### config.mk
export PLATFORM = ihp-sg13g2
export DESIGN_NAME = rr_arbiter_4
export DESIGN_NICKNAME = d
export VERILOG_FILES = /design/src/rtl/arb_pkg.sv /design/src/rtl/rr_pick4.sv /design/src/rtl/rr_arbiter_4.sv
export SDC_FILE = /design/constraint.sdc
export NUM_CORES = 1
export LEC_CHECK = 0
export BUFFER_PORTS_ARGS = -buffer_cell sg13g2_buf_2
export CORE_AREA = 20 20 83 86
export CTS_CLUSTER_SIZE = 8
export DETAILED_ROUTE_END_ITERATION = 8
export DIE_AREA = 0 0 103 106
export SYNTH_ARGS = -nofsm -noshare
export SYNTH_HDL_FRONTEND = slang
export SYNTH_SLANG_ARGS = --single-unit
### constraint.sdc
create_clock -name clk -period 1.3 [get_ports clk]
set_clock_uncertainty 0.2 [all_clocks]
set_input_delay 0.065 -clock clk [delete_from_list [all_inputs] [get_ports clk]]
set_output_delay 0.065 -clock clk [all_outputs]
set_load 0.05 [all_outputs]
### src/rtl/arb_pkg.sv
`default_nettype none
// ============================================================================
//  Module      : arb_pkg
//  Description : Shared types and constants for the 4-way round-robin arbiter.
//  Revision    : 1.0 - initial release
// ============================================================================
package arb_pkg;

  localparam int ARB_NUM_REQ = 4;
  localparam int ARB_IDX_W   = 2;

  typedef enum logic [0:0] {
    IDLE  = 1'b0,
    GRANT = 1'b1
  } arb_state_t;

endpackage
`default_nettype wire

### src/rtl/rr_pick4.sv
`default_nettype none
// ============================================================================
//  Module      : rr_pick4
//  Description : Combinational rotating-priority picker. Returns the first
//                set request bit searching ptr, ptr+1, ptr+2, ptr+3 (mod 4).
//  Revision    : 1.0 - initial release
// ============================================================================
module rr_pick4
  import arb_pkg::*;
(
  input  logic [ARB_NUM_REQ-1:0] req,
  input  logic [ARB_IDX_W-1:0]   ptr,
  output logic [ARB_IDX_W-1:0]   pick_idx,
  output logic                   pick_any
);

  logic [ARB_IDX_W-1:0]   cand [ARB_NUM_REQ];
  logic [ARB_NUM_REQ-1:0] hit;

  // Candidate k is the requester at search position k; index wraps naturally
  for (genvar k = 0; k < ARB_NUM_REQ; k++) begin : g_cand
    assign cand[k] = ptr + ARB_IDX_W'(k);
    assign hit[k]  = req[cand[k]];
  end

  // Scan from the lowest priority upwards so the earliest search position wins
  always_comb begin
    pick_idx = ptr;
    pick_any = |req;
    for (int k = ARB_NUM_REQ - 1; k >= 0; k--) begin
      if (hit[k]) pick_idx = cand[k];
    end
  end

endmodule
`default_nettype wire

### src/rtl/rr_arbiter_4.sv
`default_nettype none
// ============================================================================
//  Module      : rr_arbiter_4
//  Description : Four-requester round-robin arbiter with registered grant
//                index/valid, owner release, and optional hold timeout.
//  Revision    : 1.0 - initial release
// ============================================================================
module rr_arbiter_4
  import arb_pkg::*;
#(
  parameter int MAX_HOLD = 16
) (
  input  logic                   clk,
  input  logic                   rst,
  input  logic [ARB_NUM_REQ-1:0] req,
  input  logic                   done,
  output logic [ARB_IDX_W-1:0]   grant_idx,
  output logic                   grant_valid,
  output logic                   timeout,
  output logic                   busy
);

  localparam int CNT_W_RAW = $clog2(MAX_HOLD + 1);
  localparam int CNT_W     = (CNT_W_RAW < 1) ? 1 : CNT_W_RAW;
  localparam logic [CNT_W-1:0] HOLD_LAST = CNT_W'((MAX_HOLD > 0) ? MAX_HOLD - 1 : 0);
  localparam logic [CNT_W-1:0] CNT_SAT   = {CNT_W{1'b1}};

  arb_state_t           state, state_next;
  logic [ARB_IDX_W-1:0] ptr, ptr_next;
  logic [CNT_W-1:0]     cnt, cnt_next;
  logic [ARB_IDX_W-1:0] grant_idx_next;
  logic                 grant_valid_next;
  logic                 timeout_next;

  logic [ARB_IDX_W-1:0] pick_idx;
  logic                 pick_any;
  logic                 rel_owner;
  logic                 rel_hold;
  logic                 rel_any;

  rr_pick4 u_pick (
    .req      (req),
    .ptr      (ptr),
    .pick_idx (pick_idx),
    .pick_any (pick_any)
  );

  // Owner-driven release (done or dropped request) outranks the hold timeout
  assign rel_owner = done | ~req[grant_idx];
  assign rel_hold  = (MAX_HOLD != 0) && (cnt == HOLD_LAST);
  assign rel_any   = rel_owner | rel_hold;

  assign busy = grant_valid;

  // State register plus all datapath/output registers
  always_ff @(posedge clk or posedge rst) begin
    if (rst) begin
      state       <= IDLE;
      ptr         <= '0;
      cnt         <= '0;
      grant_idx   <= '0;
      grant_valid <= 1'b0;
      timeout     <= 1'b0;
    end else begin
      state       <= state_next;
      ptr         <= ptr_next;
      cnt         <= cnt_next;
      grant_idx   <= grant_idx_next;
      grant_valid <= grant_valid_next;
      timeout     <= timeout_next;
    end
  end

  // Next-state: IDLE -> GRANT on any request, GRANT -> IDLE on any release
  always_comb begin
    state_next = state;
    case (state)
      IDLE:    if (pick_any) state_next = GRANT;
      GRANT:   if (rel_any)  state_next = IDLE;
      default: state_next = IDLE;
    endcase
  end

  // Output/datapath next values; grant_idx is only loaded from IDLE so it
  // cannot move while a grant is active
  always_comb begin
    ptr_next         = ptr;
    cnt_next         = cnt;
    grant_idx_next   = grant_idx;
    grant_valid_next = grant_valid;
    timeout_next     = 1'b0;
    case (state)
      IDLE: begin
        if (pick_any) begin
          grant_idx_next   = pick_idx;
          grant_valid_next = 1'b1;
          cnt_next         = '0;
        end
      end
      GRANT: begin
        if (rel_any) begin
          grant_valid_next = 1'b0;
          ptr_next         = grant_idx + ARB_IDX_W'(1);
          timeout_next     = rel_hold & ~rel_owner;
        end else if (cnt != CNT_SAT) begin
          // Saturate so an unbounded hold (MAX_HOLD = 0) never wraps
          cnt_next = cnt + CNT_W'(1);
        end
      end
      default: begin
        grant_valid_next = 1'b0;
      end
    endcase
  end

endmodule
`default_nettype wire

==> run_results.csv, run 1 <==
group,metric,value,unit
layout,drive_gt1_frac,0.239,
floorplanning,dieHeight,106,um
clock_tree,numClockSinks,12,
route,vias,544,
place,placed_cell_area,1290,um2
layout,multi_input_area,535,um2
sta,drv_slew,0,
worst_setup_path,r2r_cells,5,
clock_tree,tritoncts,"done",
min_path,hold_path_startpoint,"req[3]",
sta,tightest_slew,230,ps
grt,grt_antenna_before_repair,0,
status,status,"complete, no violations",
sta,finalHoldViolCount,0,
worst_setup_path,crit_fanout,8,
place,dp.cells,83,
place,gp_congestion,0.505,
floorplanning,coreArea,3770,um2
worst_setup_path,rrSetupSlack,70,ps
worst_setup_path,required,1160,ps
worst_setup_path,cp-start-kind,"flop",
clock_tree,clock-root-buffer,"buf_2",
place,port_buffers,11,
worst_setup_path,crit_path_cell_trace,"mux2_1 -> a22oi_1 -> buf_2 -> or4_2 -> and3_1",
grt,grt_pass1_wl,3.37,mm
route,drc_errors,0,
layout,nets,96,
worst_setup_path,reg2reg_to,"cnt[2]",
route,drt_iter0_markers,17,
min_path,hold_depth,4,
worst_setup_path,crit_start,"grant_idx[1]",
power_and_ir_drop,peakVddDrop,3770,uV
sta,drv_fanout,0,
clock_tree,post-cts-setup-buffers,0,
sta,finalSetupViolCount,0,
synth,syn_nets,78,
worst_setup_path,critPathKind,"flop to flop",
synth,syn_area,1180,um2
clock_tree,clk_latency,170,ps
floorplanning,start_util,0.313,
floorplanning,rows,16,
min_path,hold_class,"input port to flop",
synth,synthCells,71,
route,wire_per_inst,24.5,um
route,routed_wl,2.16,mm
sta,fmax,0.814,GHz
synth,synth.avg_cell_area,16.7,um2
sta,period_share,0.945,
synth,synth_cell_types,25,
clock_tree,cts.path.max_buffers,2,
worst_setup_path,cp.arrival,1090,ps
layout,fillers,246,
clock_tree,cts.clk_slew.worst_paths,70,ps
synth,yosys_warnings,1,
grt,grt_max_degree,9,
power_and_ir_drop,p_total,0.00133,W
floorplanning,die_width,103,um
sta,holdWs,24.4,ps
layout,final_cells,88,
floorplanning,nWellTaps,0,
route,dr.pass1.iters,3,
min_path,hold_end,"grant_idx[0]",
sta,fin_crit,1230,ps
sta,rsz0062_at_grt,"no",
clock_tree,cts_buffers,3,
clock_tree,cts_max_level,1,
place,place_hpwl,1.63,mm
layout,design_area,1340,um2
grt,grt.overflow.total,0,
power_and_ir_drop,cellLeakagePower,158,nW
sta,max_slew_margin,0.908,
floorplanning,io_pins,12,
sta,setup_tns,0,ps
worst_setup_path,slowest_stage,"or4_2",
worst_setup_path,rr_startpoint,"grant_idx[1]",
route,postRouteAntennaNets,0,
worst_setup_path,max_stage_delay,240,ps
synth,ys_seq_area_frac,0.497,
layout,regArea,591,um2
floorplanning,die_area,10900,um2
route,vias_per_cell,6.18,
layout,syn_to_final_growth,13.2,%
flow_run,drv_cap,0,
grt,grtUsageTotal,0.0286,
synth,synth-seq-cells,12,
worst_setup_path,critPathCaptureType,"flop",
power_and_ir_drop,p_per_area,995,nW/um2
layout,diodes,0,
grt,grt_pass1_vias,575,
-- synth_stat cells --
cell      count  area (um2)
a21o_1        2        25.4
a21oi_1       4        36.3
a221oi_1      1        14.5
a22oi_1       2        21.7
and2_1        1        9.07
and3_1        1        12.7
buf_1         1        7.26
buf_4         1        14.5
dfrbpq_1     12         588
inv_1         7        38.1
mux2_1        4        72.6
mux2_2        1        20.0
nand2_1       4        29.0
nand2b_1      4        36.3
nand3_1       1        9.07
nand3b_1      1        12.7
nor2_1        5        36.3
nor2b_1       3        27.2
nor3_1        3        27.2
nor4_1        2        21.8
o21ai_1       5        45.4
or2_1         2        18.1
or3_2         2        29.0
or4_2         1        16.3
xor2_1        1        14.5
-- placed cells by master (no fill, tap or decap), types with 4 or more instances in the layout --
master | Yosys | layout
inv_1 | 7 | 7
buf_2 | 0 | 15
dfrbpq_1 | 12 | 10
a21oi_1 | 4 | 4
nand2_1 | 4 | 4
mux2_1 | 4 | 4
nor2_1 | 5 | 5
nand2b_1 | 4 | 4
o21ai_1 | 5 | 5
-- how the worst max path moves through the flow --
stage	to	slack, ps	cells after the start
after floorplan	ptr[1]	70	5
after global placement	cnt[2]	100	5
after detailed placement	cnt[2]	80	5
after CTS	cnt[2]	50	5
after global routing	cnt[2]	30	5
final	cnt[2]	70	5
-- critical path: cells and delay by family (launching register included) --
kind                   cells  cell delay (ps)
and+or+nand+nor            2              330
DFF                        1              230
muxes                      1              150
buffers and inverters      1              130
AOI/OAI and AO/OA          1               90
-- registers in the layout, summed over array words and instances (netlist names) --
signal	flops
state	1
ptr	2
cnt	5
grant_idx	2
busy	1
timeout	1
-- stage by stage --
step,util,worst slack (ps)
floorplan,-,69.6
finish,0.355,71.9
CTS,0.354,53.1
global route,0.355,31.8
detailed placement,0.341,83.1
global placement,0.341,103
-- logic make-up after synthesis --
logic type,Yosys count,share of synthesized area
AND/OR/NAND/NOR,30,0.241
XOR/XNOR,1,0.0123
multiplexers,5,0.0782
AO/OA/AOI/OAI,14,0.121
buffers and inverters,9,0.0506
flip-flops,12,0.497
-- power by group --
part           internal [W]  total (W)  switching [W]
sequential         0.000652   0.000740      0.0000879
clock             0.0000548   0.000130      0.0000750
combinational      0.000211   0.000462       0.000251
-- timing repair --
action	4_1_cts	5_1_grt
endpoints found under the setup margin	0	2
gates resized for setup	0	1
hold endpoints to repair	1	0
hold buffers	1	0
-- final cells by class --
| cell class | instances | area share |
|---|---|---|
| timing repair buffer | 15 | 0.104 |
| inverter | 7 | 0.0285 |
| sequential | 12 | 0.442 |
| clock buffer | 4 | 0.0257 |
| multi-input combinational | 50 | 0.400 |
-- layer usage --
layer	share of wire	up-vias	wire, um	GRT usage
Metal1	-	289	-	-
Metal2	0.53	249	1150	0.0699
Metal3	0.45	6	977	0.0477
Metal4	0.013	0	28	0
Metal5	0	-	0	0
Power figures use the tool's default switching activity.
==> run 2: changes to the inputs <==
--- a/config.mk
+++ b/config.mk
@@ -10,6 +10,8 @@
 export CTS_CLUSTER_SIZE = 8
 export DETAILED_ROUTE_END_ITERATION = 8
 export DIE_AREA = 0 0 103 106
+export REMOVE_ABC_BUFFERS = 1
+export SLEW_MARGIN = 20
 export SYNTH_ARGS = -nofsm -noshare
 export SYNTH_HDL_FRONTEND = slang
 export SYNTH_SLANG_ARGS = --single-unit
==> run 2 against run 1 <==
  * Flip-flop and latch count unchanged
  * Power increased by 0.15%
  * Sequential share of layout area decreased by 0.82 points
  * Fmax increased by 3.0%
  * Critical endpoint is now ptr[1]
==> run_results.csv, run 2 (synthesis gave the netlist of run 1 again) <==
group,metric,value,unit
layout,fillers,253,
clock_tree,cts.clk_slew.worst_paths,70,ps
route,drt_iter0_markers,21,
sta,setup_tns,0,ps
sta,period_share,0.917,
layout,nets,99,
route,drc_errors,0,
layout,syn_to_final_growth,15.3,%
layout,final_common_cell,"buf_2",
min_path,hold_class,"input port to flop",
sta,rsz0062_at_grt,"no",
floorplanning,dieHeight,106,um
sta,fin_crit,1190,ps
grt,grt.overflow.total,0,
place,place_hpwl,1.64,mm
layout,mostFrequentLayoutCells,"buf_2 (16), dfrbpq_1 (10), inv_1 (7), nor2_1 (5), o21ai_1 (5)",
clock_tree,clk_latency,170,ps
layout,diodes,0,
grt,grt_max_degree,9,
worst_setup_path,cp.arrival,1050,ps
route,vias,555,
clock_tree,tritoncts,"done",
power_and_ir_drop,peakVddDrop,5390,uV
layout,reg_top3,"cnt: 5 flops, grant_idx: 2 flops, ptr: 2 flops",
layout,top_register,"cnt",
layout,drive_gt1_frac,0.244,
floorplanning,io_pins,12,
route,wire_per_inst,23.4,um
min_path,hold_path_startpoint,"req[0]",
sta,fmax,0.839,GHz
power_and_ir_drop,cellLeakagePower,155,nW
grt,grtUsageTotal,0.0276,
sta,max_slew_margin,0.917,
worst_setup_path,critPathCaptureType,"flop",
worst_setup_path,cp-start-kind,"flop",
clock_tree,cts.path.max_buffers,2,
sta,finalSetupViolCount,0,
layout,largest_reg_flops,5,
worst_setup_path,crit_start,"cnt[3]",
power_and_ir_drop,p_per_area,978,nW/um2
worst_setup_path,required,1150,ps
floorplanning,die_area,10900,um2
sta,holdWs,31.5,ps
sta,tightest_slew,209,ps
sta,drv_slew,0,
layout,multi_input_area,535,um2
place,port_buffers,11,
route,postRouteAntennaNets,0,
floorplanning,die_width,103,um
worst_setup_path,rr_startpoint,"cnt[3]",
sta,finalHoldViolCount,0,
worst_setup_path,crit_fanout,3,
clock_tree,cts_max_level,1,
status,status,"complete, no violations",
floorplanning,start_util,0.313,
floorplanning,rows,16,
grt,grt_pass1_vias,553,
route,vias_per_cell,6.17,
grt,grt_pass1_wl,3.25,mm
sta,drv_fanout,0,
clock_tree,cts_buffers,3,
clock_tree,clock-root-buffer,"buf_2",
floorplanning,nWellTaps,0,
route,dr.pass1.iters,4,
worst_setup_path,critPathKind,"flop to flop",
route,routed_wl,2.11,mm
layout,regArea,591,um2
flow_run,drv_cap,0,
clock_tree,numClockSinks,12,
place,gp_congestion,0.501,
floorplanning,coreArea,3770,um2
grt,grt_antenna_before_repair,0,
## run 2: cell types whose count changed in the layout (fill, tap and decap cells not counted), sizes merged
| cell | delta |
|---|---|
| dlygate4sd3 | +1 |
| buf | +1 |
## run 2: metrics by stage
stage	area (um2)	power, W	utilization	std cells	setup slack (ps)
after floorplan	1160	0.00106	-	69	-105
after global routing	1360	0.00140	0.362	90	24.2
after CTS	1350	0.00132	0.358	89	34.1
after detailed placement	1290	0.00120	0.342	84	47.6
after global placement	1290	0.00119	0.342	84	82.0
final	1360	0.00133	0.362	90	108
## run 2: critical path, cell delays in order, from the launching register on
cell      delay, ps
dfrbpq_1        210
nand2_1         110
nor3_1          190
o21ai_1         120
buf_2           110
mux2_1          130
## run 2: where the power goes
| part | switching (W) | internal, W | total, W |
|---|---|---|---|
| logic | 0.000260 | 0.000226 | 0.000486 |
| registers | 0.0000755 | 0.000652 | 0.000728 |
| clock network | 0.0000738 | 0.0000463 | 0.000120 |
## run 2: repair_timing
| item | in CTS | in global routing |
|---|---|---|
| setup buffers | 0 | 1 |
| setup endpoints to repair | 0 | 3 |
| hold buffers | 2 | 0 |
| endpoints found under the hold margin | 1 | 0 |
| gates resized for setup | 0 | 3 |
## run 2: metal layers
layer | GRT usage | routed length [um]
Metal3 | 0.0490 | 988
Metal4 | 0 | 28
Metal5 | 0 | 0
Metal2 | 0.0634 | 1090
## run 2: layout make-up
class / instances / area share
multi-input cells: 50 / 0.392
repair buffers: 18 / 0.126
clock buffers: 3 / 0.0199
inverters: 7 / 0.0279
flip-flops and latches: 12 / 0.434
## run 2: path summary, 6_finish.rpt
kind	endpoint	slack, ps	cells after the start
max in group asynchronous	ptr[1]	630	3
min in group asynchronous	timeout	60	2
worst min-delay path	grant_idx[0]	30	5
worst min register to register	cnt[4]	90	1
worst max-delay path	ptr[1]	110	5
worst max register to register	ptr[1]	110	5
==> run 3: changes to the inputs <==
--- a/config.mk
+++ b/config.mk
@@ -5,13 +5,13 @@
 export SDC_FILE = /design/constraint.sdc
 export NUM_CORES = 1
 export LEC_CHECK = 0
-export BUFFER_PORTS_ARGS = -buffer_cell sg13g2_buf_2
 export CORE_AREA = 20 20 83 86
 export CTS_CLUSTER_SIZE = 8
 export DETAILED_ROUTE_END_ITERATION = 8
 export DIE_AREA = 0 0 103 106
-export REMOVE_ABC_BUFFERS = 1
+export DONT_BUFFER_PORTS = 1
 export SLEW_MARGIN = 20
 export SYNTH_ARGS = -nofsm -noshare
 export SYNTH_HDL_FRONTEND = slang
+export SYNTH_HIERARCHICAL = 1
 export SYNTH_SLANG_ARGS = --single-unit
==> run 3 against run 2 <==
  * Synthesized cell count grew 8.5%
  * The run now ends with negative hold slack unresolved
  * Largest power group unchanged
  * Flip-flop and latch count is the same
  * Count of clock-buffer cells in the layout increased by 1
  * Clock power rose by 5%
  * Critical path type is now input port to flop
  * Utilization is 1.5 points higher
  * Global-route usage is 0.16 points higher
  * Critical path depth up 1
  * Sequential share of layout area fell by 1.9 points
  * Register-to-register slack about the same
  * Die area stayed put
  * Worst hold slack lost 32 ps
==> run_results.csv, run 3 <==
group,metric,value,unit
status,status,"finished, violations left",
status,failed_checks,"negative hold slack",
route,dr.pass1.iters,4,
layout,reg_top3,"cnt: 5 flops, grant_idx: 2 flops, ptr: 2 flops",
synth,ys_top_cells_by_area,"dfrbpq_1 (46%), mux2_1 (8.6%), nand2b_1 (5.0%)",
route,vias,580,
grt,grt_max_degree,9,
place,place_hpwl,1.57,mm
sta,finalHoldViolCount,1,
synth,synthCells,77,
sta,tightest_slew,422,ps
power_and_ir_drop,p_total,0.00136,W
layout,nets,100,
sta,rsz0062_at_grt,"no",
worst_setup_path,crit_fanout,5,
worst_setup_path,required,1150,ps
route,wl_metal3,936,um
sta,finalSetupViolCount,0,
grt,grtUsageTotal,0.0293,
sta,fmax,0.831,GHz
clock_tree,cts_max_level,1,
layout,fillers,253,
layout,mostFrequentLayoutCells,"dfrbpq_1 (11), buf_1 (8), nor2_1 (7), nand2b_1 (7)",
route,postRouteAntennaNets,0,
layout,final_common_cell,"dfrbpq_1",
floorplanning,start_util,0.335,
synth,yosys.area.top_type,"dfrbpq_1",
layout,largest_reg_flops,5,
sta,drv_slew,0,
worst_setup_path,cp.arrival,1060,ps
floorplanning,die_width,103,um
route,vias_per_cell,6.30,
flow_run,drv_cap,0,
worst_setup_path,cp-start-kind,"input port",
layout,syn_to_final_growth,12.5,%
synth,ys_seq_area_frac,0.465,
worst_setup_path,max_stage_delay,360,ps
clock_tree,tritoncts,"done",
route,drc_errors,0,
synth,synth.avg_cell_area,16.4,um2
route,drt_iter0_markers,17,
clock_tree,clock-root-buffer,"buf_2",
layout,diodes,0,
sta,setup_tns,0,ps
worst_setup_path,crit_start,"done",
synth,syn_nets,84,
power_and_ir_drop,peakVddDrop,4570,uV
worst_setup_path,cp-endpoint,"cnt[2]",
grt,grt_pass1_wl,3.50,mm
floorplanning,rows,16,
min_path,hold_class,"input port to asynchronous set/reset pin",
grt,grt_antenna_before_repair,0,
layout,top_register,"cnt",
sta,fin_crit,1200,ps
floorplanning,die_area,10900,um2
power_and_ir_drop,p_per_area,958,nW/um2
place,pre_cts_ws,62.8,ps
route,route.metal4.wl,38,um
clock_tree,cts.path.max_buffers,2,
sta,max_slew_margin,0.832,
worst_setup_path,crit_path_cell_trace,"dlygate4sd3_1 -> nor2_1 -> a22oi_1 -> buf_2 -> nor3_1 -> mux2_1",
worst_setup_path,critPathKind,"input port to flop",
synth,yosysMostFrequentCell,"dfrbpq_1",
layout,drive_gt1_frac,0.0978,
floorplanning,coreArea,3770,um2
worst_setup_path,reg2reg_to,"cnt[2]",
sta,period_share,0.925,
clock_tree,numClockSinks,12,
grt,grt.overflow.total,0,
worst_setup_path,critPathCaptureType,"flop",
place,port_buffers,0,
floorplanning,nWellTaps,0,
floorplanning,io_pins,12,
synth,syn_area,1260,um2
sta,drv_fanout,0,
clock_tree,clk_latency,160,ps
route,routed_wl,2.04,mm
synth,synth_cell_types,23,
route,drt-metal2-wl,1.07,mm
worst_setup_path,r2r_cells,5,
synth,synth.top_cell.area_share,0.465,
worst_setup_path,rrSetupSlack,110,ps
place,gp_congestion,0.468,
synth,synth_ff_type,"dfrbpq_1",
worst_setup_path,slowest_stage,"dlygate4sd3_1",
grt,grt_pass1_vias,603,
clock_tree,cts_buffers,3,
route,wire_per_inst,22.2,um
worst_setup_path,rr_startpoint,"grant_idx[1]",
synth,ys_top_cells_by_count,"dfrbpq_1 (12), nand2b_1 (7), nor2_1 (7), mux2_1 (6), nor2b_1 (6)",
power_and_ir_drop,cellLeakagePower,151,nW
synth,synth-seq-cells,12,
sta,worst_slack,97.3,ps
sta,holdWs,-0.265,ps
floorplanning,dieHeight,106,um
clock_tree,cts.clk_slew.worst_paths,70,ps
synth,yosys_warnings,4,
[run 3: cell count changes after synthesis, sizes merged, moves of 2 or more]
cell | before | now
nand2 | 4 | 2
nor4 | 2 | 0
nor2b | 3 | 6
nor2 | 5 | 7
nand3b | 1 | 3
mux2 | 5 | 7
o21ai | 5 | 3
nand4 | 0 | 2
inv | 7 | 5
nand2b | 4 | 7
a21o | 2 | 4
[run 3: cell type report]
cell class,count,area [um2],area share
repair buffers,14,151,0.106
inverters,5,27.2,0.0191
multi-input cells,57,621,0.436
clock buffers,4,34.5,0.0242
flip-flops and latches,12,590,0.415
[run 3: through the flow]
step | utilization | instances | instance area [um2]
after floorplan | - | 77 | 1270
after global placement | 0.339 | 80 | 1280
after detailed placement | 0.339 | 80 | 1280
after CTS | 0.370 | 89 | 1400
after global routing | 0.377 | 92 | 1420
final | 0.377 | 92 | 1420
[run 3: critical path: cells and delay by family]
family          cells  cell delay (ps)
buf+inv             2              480
mux                 1              190
simple gates        2              220
compound gates      1              110
[run 3: worst min-delay path by stage]
stage / depth (start not counted) / endpoint / start
detailed placement: 1 / cnt[4] / cnt[4]
global route: 4 / grant_idx[1] / req[0]
floorplan: 1 / cnt[4] / cnt[4]
CTS: 1 / cnt[4] / rst
global placement: 1 / cnt[4] / cnt[4]
finish: 1 / cnt[4] / rst
[run 3: what timing repair did]
item                                   CTS  global route
setup endpoints to repair                0             5
endpoints found under the hold margin    4             0
setup buffers                            0             3
gates resized for setup                  0             1
hold buffers                             5             0
[run 3: power by group]
group          internal [W]  switching (W)
Sequential         0.000654      0.0000763
Combinational      0.000236       0.000269
Clock             0.0000547      0.0000716
Total              0.000945       0.000417
[run 3: routing by layer]
metal / GRT usage / vias to the layer above / share of wire
Metal5: 0 / - / 0
Metal4: 0 / 0 / 0.019
Metal3: 0.0477 / 13 / 0.46
Metal2: 0.0731 / 264 / 0.52
Metal1: - / 303 / -
[run 3: kinds of logic after synthesis]
family | after synthesis | synth area share
buffers and inverters | 8 | 0.0445
xor gates and xnor gates | 1 | 0.0115
DFF | 12 | 0.465
AOI/OAI and AO/OA | 14 | 0.118
and+or+nand+nor | 35 | 0.260
muxes | 7 | 0.102
